==> src/rtl/key_conditioner_pkg.sv <==
// Board-level constants and shared types for the key conditioner.
// Contents:
//   CLK_FREQ_HZ           board clock frequency everything is derived from
//   KEYS_W                number of board push-buttons
//   DEBOUNCE_CYCLES_DEF   10 ms of clk_i
//   REPEAT_DELAY_DEF      300 ms hold before first auto-repeat
//   REPEAT_PERIOD_DEF     50 ms between auto-repeats
//   rep_state_e           per-key auto-repeat FSM states
//   max2()                elaboration-time helper for counter sizing
package key_conditioner_pkg;

    localparam int CLK_FREQ_HZ         = 50_000_000;
    localparam int KEYS_W              = 4;
    localparam int DEBOUNCE_CYCLES_DEF = CLK_FREQ_HZ / 100;
    localparam int REPEAT_DELAY_DEF    = (CLK_FREQ_HZ / 10) * 3;
    localparam int REPEAT_PERIOD_DEF   = CLK_FREQ_HZ / 20;

    typedef enum logic [1:0] {
        REP_IDLE   = 2'd0,
        REP_DELAY  = 2'd1,
        REP_REPEAT = 2'd2,
        REP_HOLD   = 2'd3
    } rep_state_e;

    function automatic int max2(input int a, input int b);
        return (a > b) ? a : b;
    endfunction

endpackage

==> src/rtl/key_debounce.sv <==
// Single-key conditioner: two-flop synchronizer, polarity normalisation,
// debouncer, press/release pulses and auto-repeat pulse stream.
// Ports:
//   clk_i, rst_ni  clock, asynchronous active-low reset
//   raw            raw asynchronous button pin
//   level          debounced level, 1 = held
//   press, rel     one-cycle pulses aligned with the first cycle of a new level
//   rpt            pulse on press, then auto-repeat pulses while held
module key_debounce
    import key_conditioner_pkg::*;
#(
    parameter bit ACTIVE_LOW      = 1'b1,
    parameter int DEBOUNCE_CYCLES = DEBOUNCE_CYCLES_DEF,
    parameter int REPEAT_DELAY    = REPEAT_DELAY_DEF,
    parameter int REPEAT_PERIOD   = REPEAT_PERIOD_DEF
) (
    input  logic clk_i,
    input  logic rst_ni,
    input  logic raw,
    output logic level,
    output logic press,
    output logic rel,
    output logic rpt
);

    if (DEBOUNCE_CYCLES < 1) begin : g_bad_debounce
        $error("DEBOUNCE_CYCLES must be >= 1");
    end
    if (REPEAT_PERIOD < 1) begin : g_bad_period
        $error("REPEAT_PERIOD must be >= 1");
    end

    localparam int DB_W = $clog2(DEBOUNCE_CYCLES) + 1;
    localparam int RC_W = $clog2(max2(REPEAT_DELAY, REPEAT_PERIOD)) + 1;
    localparam logic [DB_W-1:0] DB_LAST     = DB_W'(DEBOUNCE_CYCLES - 1);
    localparam logic [RC_W-1:0] DELAY_LAST  = RC_W'((REPEAT_DELAY > 0) ? REPEAT_DELAY - 1 : 0);
    localparam logic [RC_W-1:0] PERIOD_LAST = RC_W'(REPEAT_PERIOD - 1);
    // Sync flops come out of reset at the released pin level so no phantom press.
    localparam logic IDLE_LVL = ACTIVE_LOW;

    logic [1:0]      sync;
    logic            s;
    logic [DB_W-1:0] db_cnt;
    logic            toggle, press_evt, rel_evt;

    always_ff @(posedge clk_i or negedge rst_ni) begin
        if (!rst_ni) sync <= {2{IDLE_LVL}};
        else         sync <= {sync[0], raw};
    end

    assign s = ACTIVE_LOW ? ~sync[1] : sync[1];

    assign toggle    = (s != level) && (db_cnt == DB_LAST);
    assign press_evt = toggle & ~level;
    assign rel_evt   = toggle & level;

    // Any cycle of agreement clears the count, so a glitch restarts debounce.
    always_ff @(posedge clk_i or negedge rst_ni) begin
        if (!rst_ni) begin
            level  <= 1'b0;
            db_cnt <= '0;
            press  <= 1'b0;
            rel    <= 1'b0;
        end else begin
            press <= press_evt;
            rel   <= rel_evt;
            if (s == level || toggle) db_cnt <= '0;
            else                      db_cnt <= db_cnt + 1'b1;
            if (toggle) level <= ~level;
        end
    end

    // Auto-repeat FSM
    rep_state_e      state, state_nxt;
    logic [RC_W-1:0] rcnt, rcnt_nxt;
    logic            fire;

    always_ff @(posedge clk_i or negedge rst_ni) begin
        if (!rst_ni) begin
            state <= REP_IDLE;
            rcnt  <= '0;
            rpt   <= 1'b0;
        end else begin
            state <= state_nxt;
            rcnt  <= rcnt_nxt;
            rpt   <= fire;
        end
    end

    always_comb begin
        state_nxt = state;
        if (rel_evt) begin
            state_nxt = REP_IDLE;
        end else begin
            case (state)
                REP_IDLE:  if (press_evt) state_nxt = (REPEAT_DELAY == 0) ? REP_HOLD : REP_DELAY;
                REP_DELAY: if (rcnt == DELAY_LAST) state_nxt = REP_REPEAT;
                default:   state_nxt = state;
            endcase
        end
    end

    // Release wins over a repeat due on the same edge.
    always_comb begin
        fire     = 1'b0;
        rcnt_nxt = rcnt + 1'b1;
        if (rel_evt) begin
            rcnt_nxt = '0;
        end else begin
            case (state)
                REP_IDLE: begin
                    fire     = press_evt;
                    rcnt_nxt = '0;
                end
                REP_DELAY: if (rcnt == DELAY_LAST) begin
                    fire     = 1'b1;
                    rcnt_nxt = '0;
                end
                REP_REPEAT: if (rcnt == PERIOD_LAST) begin
                    fire     = 1'b1;
                    rcnt_nxt = '0;
                end
                default: rcnt_nxt = '0;
            endcase
        end
    end

endmodule

==> src/rtl/key_conditioner.sv <==
// Conditions raw board push-buttons for the game logic: one independent
// key_debounce per key, outputs all active-high.
// Ports:
//   clk_i       system clock (game_logic clock)
//   rst_ni      asynchronous reset, active-low
//   keys_raw_i  raw asynchronous button pins
//   keys_o      debounced level, 1 = held
//   press_o     one-cycle pulse when keys_o rises
//   release_o   one-cycle pulse when keys_o falls
//   repeat_o    pulse on press, then auto-repeat pulses while held
module key_conditioner
    import key_conditioner_pkg::*;
#(
    parameter int N_KEYS          = KEYS_W,
    parameter bit KEYS_ACTIVE_LOW = 1'b1,
    parameter int DEBOUNCE_CYCLES = DEBOUNCE_CYCLES_DEF,
    parameter int REPEAT_DELAY    = REPEAT_DELAY_DEF,
    parameter int REPEAT_PERIOD   = REPEAT_PERIOD_DEF
) (
    input  logic              clk_i,
    input  logic              rst_ni,
    input  logic [N_KEYS-1:0] keys_raw_i,
    output logic [N_KEYS-1:0] keys_o,
    output logic [N_KEYS-1:0] press_o,
    output logic [N_KEYS-1:0] release_o,
    output logic [N_KEYS-1:0] repeat_o
);

    for (genvar k = 0; k < N_KEYS; k++) begin : g_key
        key_debounce #(
            .ACTIVE_LOW      (KEYS_ACTIVE_LOW),
            .DEBOUNCE_CYCLES (DEBOUNCE_CYCLES),
            .REPEAT_DELAY    (REPEAT_DELAY),
            .REPEAT_PERIOD   (REPEAT_PERIOD)
        ) u_key (
            .clk_i  (clk_i),
            .rst_ni (rst_ni),
            .raw    (keys_raw_i[k]),
            .level  (keys_o[k]),
            .press  (press_o[k]),
            .rel    (release_o[k]),
            .rpt    (repeat_o[k])
        );
    end

endmodule

==> config.mk <==
export PLATFORM = asap7
export DESIGN_NAME = key_conditioner
export DESIGN_NICKNAME = d
export VERILOG_FILES = /design/src/rtl/key_conditioner_pkg.sv /design/src/rtl/key_debounce.sv /design/src/rtl/key_conditioner.sv
export SDC_FILE = /design/constraint.sdc
export NUM_CORES = 1
export LEC_CHECK = 0
export BUFFER_PORTS_ARGS = -buffer_cell BUFx3_ASAP7_75t_R
export CAP_MARGIN = 20
export CELL_PAD_IN_SITES_DETAIL_PLACEMENT = 2
export CELL_PAD_IN_SITES_GLOBAL_PLACEMENT = 2
export CORE_MARGIN = 2.5
export CORE_UTILIZATION = 48
export CORNER = BC
export CTS_CLUSTER_DIAMETER = 5
export DETAILED_ROUTE_END_ITERATION = 10
export PLACE_DENSITY = 0.95
export SLEW_MARGIN = 20
export SYNTH_ARGS = -nofsm -noshare
export SYNTH_HDL_FRONTEND = slang
export SYNTH_SLANG_ARGS = --single-unit
==> constraint.sdc <==
# times in ps, capacitances in fF
create_clock -name clk_i -period 425 [get_ports clk_i]
set_clock_uncertainty 10 [all_clocks]
set_input_delay 21.25 -clock clk_i [delete_from_list [all_inputs] [get_ports clk_i]]
set_output_delay 21.25 -clock clk_i [all_outputs]
set_load 0.5 [all_outputs]
## Yosys cells after proc, flatten, opt, wreduce, memory -nomap -nowiden

Cells that the tools add are included.
W data, S select, Z words.

- Register bits: 212
- Latch bits: 0
- Bits in writable memories: 0
- Bits in read-only memories: 0
- Input bits: 6
- Output and inout port bits: 16
- Word-level logic and storage cells: 164
- Memories: 0

- Add/sub/neg operators: 8
- Multipliers: 0
- Div/mod/pow operators: 0
- $lt $le $gt $ge: 0
- Equality and inequality tests: 36
- Shifts and indexed selects: 0
- Muxes and demuxes: 52
- Bitwise gates (word level): 16
- Reduce and logical (&&, ||, !) cells: 20

Operators with widths:

| cell | count |
|---|---|
| $mux W25 | 12 |
| $pmux W25 S2 | 4 |
| $add A25 B1 Y25 const B | 4 |
| $eq A25 B22 Y1 const B | 4 |
| $eq A25 B24 Y1 const B | 4 |
| $add A20 B1 Y20 const B | 4 |
| $eq A20 B19 Y1 const B | 4 |
| $mux W20 | 4 |
| $mux W2 | 12 |
| $ne A3 B1 Y1 const B | 8 |
| $pmux W2 S2 | 4 |
| $mux W1 | 12 |
| $pmux W1 S3 | 4 |
| $reduce_and A3 Y1 | 4 |
| $reduce_bool A3 Y1 | 4 |
| $and A1 B1 Y1 | 8 |
| $eq A2 B1 Y1 const B | 4 |
| $eq A2 B2 Y1 const B | 4 |
| $logic_not A2 Y1 | 4 |
| $not A1 Y1 | 8 |
| $eq A1 B1 Y1 | 4 |
| $logic_and A1 B1 Y1 | 4 |
| $logic_or A1 B1 Y1 | 4 |
| $ne A1 B1 Y1 | 4 |

## Logic depth before layout (Yosys ltp)

- Depth after elaboration: 7
- Depth in mapped cells: 8
- Mapped depth without buffers: 7

## Modules after synthesis

Synthesis repeated with hierarchy kept, for this count alone.

- Cells, all modules: 1043
- Area, all modules: 163.092 µm²

Modules (own cells, without submodules):

| module | instances | cells each | area an instance (µm²) | sequential area each (µm²) |
|---|---|---|---|---|
| key_debounce at g_key[1].u_key ... | 3 | 263 | 41.451 | 20.091 |
| key_debounce at g_key[0].u_key | 1 | 254 | 38.739 | 20.091 |

## Worst setup path after synthesis

No wires, ideal clock.

- Kind: reg2reg
- Start: register g_key[3].u_key.db_cnt[0]
- End: register g_key[3].u_key.db_cnt[19]
- Library setup time: 14.6 ps
- Arrival time: 261.8 ps
- Required time: 400.4 ps
- Slack: 138.6 ps
- Cell stages (with the launch flop): 8
- Buffers on the path: 1
- Clock period less this slack: 286.4 ps
- Path through: DFFASRHQNx1 > OR5x1 > BUFx6f > OR5x2 > OR5x2 > OR3x1 > XOR2x2 > AND2x4

- Longest elaborated chain between the ends: 4
- Elaborated cells on any way between the ends: 5
- Those cells by class: add/sub: 1; eq/ne: 1; mux: 1; reduce/logical: 2

RTL lines:

| element | RTL line | source |
|---|---|---|
| start: declaration | key_debounce.sv:43 | `logic [DB_W-1:0] db_cnt;` |
| start signal: assignment | key_debounce.sv:68 | `else db_cnt <= db_cnt + 1'b1;` |
| parallel branches: the longest is 3 deep, another holds $add A20 B1 Y20 | n/a |  |
| $mux W20 (*) | key_debounce.sv:67 | `if (s == level \|\| toggle) db_cnt <= '0;` |

Every way passes the cells marked *.
A chain may end at the register's enable or synchronous reset.

## Worst setup path after layout

Ends and elaborated chain as after synthesis.

==> impl_metrics.toml <==
[outcome]
status = "complete, no violations"

[routing]
vias_per_cell = 7.38
drt_wl_total_um = 3510
drt-pass1-iter-count = 4
drtIter0Drc = 175
wire_per_inst_um = 2.56
drc_errors = 0
routed-via-count = 10108
antenna_left = 0

[cts]
htreeDepth = 2
clkSinkCount = 212
cts_max_path_buffers = 3
cts-root-buf = "BUFx4"
postCtsSetupRepairBufs = 0
clock_latency_ps = 70
clk_pin_slew_ps = 12
numCtsBuffers = 34
tritoncts = "done"

[sta]
report.final.slew_viol_count = 0
setup_tns_ps = 0
relSlewSlack = 0.586
final_hold_viol_count = 0
period_needed_ps = 314
rsz0062_at_grt = "no"
worst_pin_slew_ps = 133
fin_crit_sh = 0.738
fmax_ghz = 3.19
finalSetupViolCount = 0

[cells_and_area]
num_antenna_cells = 0
mostFrequentLayoutCells = "DFFASRHQNx1, TIEHIx1, AND3x1"
drive_above_1_share = 0.228
finalNetCount = 1222
syn2layout_area_growth_pct = 15.9
final_cells = 1369
num-fill-cells = 1936

[yosys]
syn_inst = 954
syn_area_um2 = 151
ys_warn_count = 1
synth_xor_area_frac = 0.0649
synth_adder_area_share = 0
ys_seq_elements = 212
synthSimpleGateAreaFrac = 0.310
synth_compound_area_frac = 0.0541
ys_types = 33
syn_avg_cell_area_um2 = 0.158
ys_seq_area_frac = 0.532
synth_comb_area_leader = "simple AND/OR/NAND/NOR gates"

[worst_setup_path]
worstPathRequired_ps = 468
r2r-end = "g_key[3].u_key.db_cnt[19]"
start_kind = "flop"
cp_max_fo = 9
worstSetupPathType = "flop to flop"
cp.arrival_ps = 357
r2r_slack_ps = 111
critPathCaptureType = "flop"
worstReg2RegStart = "g_key[3].u_key.db_cnt[0]"
worst-r2r-cell-count = 6

[pwr]
ir_drop_uv = 2400
seqPwrFrac = 0.317
p_leak_nw = 79.4
p_per_area_nw_per_um2 = 7740
p_int_mw = 0.969
combPwrFrac = 0.045
pwr-share-clk = 0.637
power_switching_share = 0.284
p_switching_mw = 0.385

[die]
die_area_um2 = 517
core_um2 = 305
fp.dieW_um = 22.7
io_pins = 22
die_h_um = 22.7
start_util = 0.495
rows = 64

[job]
drv_cap = 0

[placed_design]
port_buffers = 21
place_congestion = 0.519
dp.cells = 1278
dp_hpwl_um = 2020

[worst_hold_path]
min_path_type = "primary input to asynchronous set/reset pin"

[global_routing]
grt_max_degree = 78
grt_pass1_wl_um = 5510
grt_overflow_total = 0
track_usage = 0.0812
grt_pass1_vias = 9937
-- what timing repair did --
| item | CTS | global route |
|---|---|---|
| endpoints found under the setup margin | 0 | 0 |
| hold endpoints to repair | 81 | 3 |
| hold buffers | 29 | 1 |
-- critical path, stage by stage (launching register included) --
cell and delay [ps]:
DFFASRHQNx1 55, OR5x1 59, OR5x2 52, OR5x2 50
OR3x1 27, XOR2x2 27, AND2x4 13
-- routing by layer --
layer,part of all wire,wire length [um],global-route usage,up-vias
M1,-,-,-,3615
M2,0.35,1240,0.168,5991
M3,0.57,2010,0.192,444
M4,0.058,205,0.0154,58
M5,0.017,58,0.0132,0
M6,0,0,0,0
M7,0,0,0,-
-- power by group through the flow --
| stage | clock (mW) | sequential, mW | combinational, mW |
|---|---|---|---|
| after floorplan | 0 | 0.438 | 0.0329 |
| after global placement | 0 | 0.439 | 0.0512 |
| after detailed placement | 0 | 0.439 | 0.0517 |
| after CTS | 0.868 | 0.430 | 0.0588 |
| after global routing | 0.895 | 0.430 | 0.0656 |
| final | 0.863 | 0.430 | 0.0614 |
-- cell families (layout without fill, tap and decap cells) --
kind of cell | count (synthesis) | in the layout
XOR/XNOR | 61 | 61
buffers and inverters | 102 | 178
other | 1 | 212
AO/OA/AOI/OAI | 71 | 71
flip-flops | 212 | 212
AND/OR/NAND/NOR | 507 | 507
-- registers in the layout, indices dropped and copies added, names as in the netlist --
name / flops
g_key.u_key.press: 4
g_key.u_key.rel: 4
g_key.u_key.state: 8
g_key.u_key.rpt: 4
g_key.u_key.level: 4
g_key.u_key.sync: 8
g_key.u_key.rcnt: 100
g_key.u_key.db_cnt: 80
-- worst max-delay path by stage --
stage | from | endpoint | slack, ps | cells past startpoint
final | g_key[3].u_key.db_cnt[0] | g_key[3].u_key.db_cnt[19] | 111 | 6
after detailed placement | g_key[3].u_key.db_cnt[0] | g_key[3].u_key.db_cnt[19] | 119 | 6
after floorplan | g_key[3].u_key.db_cnt[0] | g_key[3].u_key.db_cnt[19] | 139 | 7
after CTS | g_key[2].u_key.rcnt[0] | g_key[2].u_key.rcnt[23] | 114 | 6
after global placement | g_key[3].u_key.db_cnt[0] | g_key[3].u_key.db_cnt[17] | 126 | 6
after global routing | g_key[2].u_key.rcnt[0] | g_key[2].u_key.rcnt[23] | 107 | 6
-- cells in the mapped netlist --
cell / number / area share
AND2x2: 42 / 0.024
AND2x4: 3 / 0.0029
AND3x1: 139 / 0.081
AND4x1: 32 / 0.022
AND5x1: 7 / 0.0054
AO21x1: 7 / 0.0041
AO31x2: 1 / 0.0015
AOI21x1: 2 / 0.0015
BUFx2: 34 / 0.016
BUFx3: 5 / 0.0029
BUFx6f: 1 / 0.00097
DFFASRHQNx1: 212 / 0.53
INVx1: 62 / 0.018
NAND2x1: 92 / 0.053
NOR2x1: 13 / 0.0075
NOR3x1: 4 / 0.0042
OA211x2: 8 / 0.0062
OA21x2: 4 / 0.0027
OAI21x1: 48 / 0.037
OAI22x1: 1 / 0.00097
OR2x2: 41 / 0.024
OR2x4: 1 / 0.00077
OR3x1: 71 / 0.041
OR3x2: 1 / 0.00068
OR3x4: 3 / 0.0026
OR4x1: 35 / 0.024
OR4x2: 1 / 0.00077
OR5x1: 20 / 0.015
OR5x2: 2 / 0.0017
TIEHIx1: 1 / 0.00029
XNOR2x1: 1 / 0.0012
XNOR2x2: 14 / 0.015
XOR2x2: 46 / 0.049
-- through the flow --
step / power [mW] / setup WS, ps / util / hold slack, ps / instance area (um2)
floorplan: 0.471 / 139 / - / -14.5 / 160
global placement: 0.490 / 126 / 0.535 / 11.6 / 163
detailed placement: 0.491 / 119 / 0.535 / 11.7 / 163
CTS: 1.36 / 114 / 0.573 / 0.0216 / 175
global route: 1.39 / 107 / 0.573 / 8.02 / 175
finish: 1.35 / 111 / 0.573 / 10.1 / 175
-- layout make-up --
class / count / area (um2) / area share
multi-input cells: 639 / 64.8 / 0.371
repair buffers: 55 / 4.55 / 0.0260
clock buffers: 48 / 8.34 / 0.0477
well taps: 128 / 3.73 / 0.0213
inverters: 62 / 2.71 / 0.0155
flip-flops and latches: 212 / 80.4 / 0.459
clock inverters: 13 / 1.18 / 0.00675
tie cells: 212 / 9.27 / 0.0530
No activity file was read; power rests on OpenSTA's default activity.
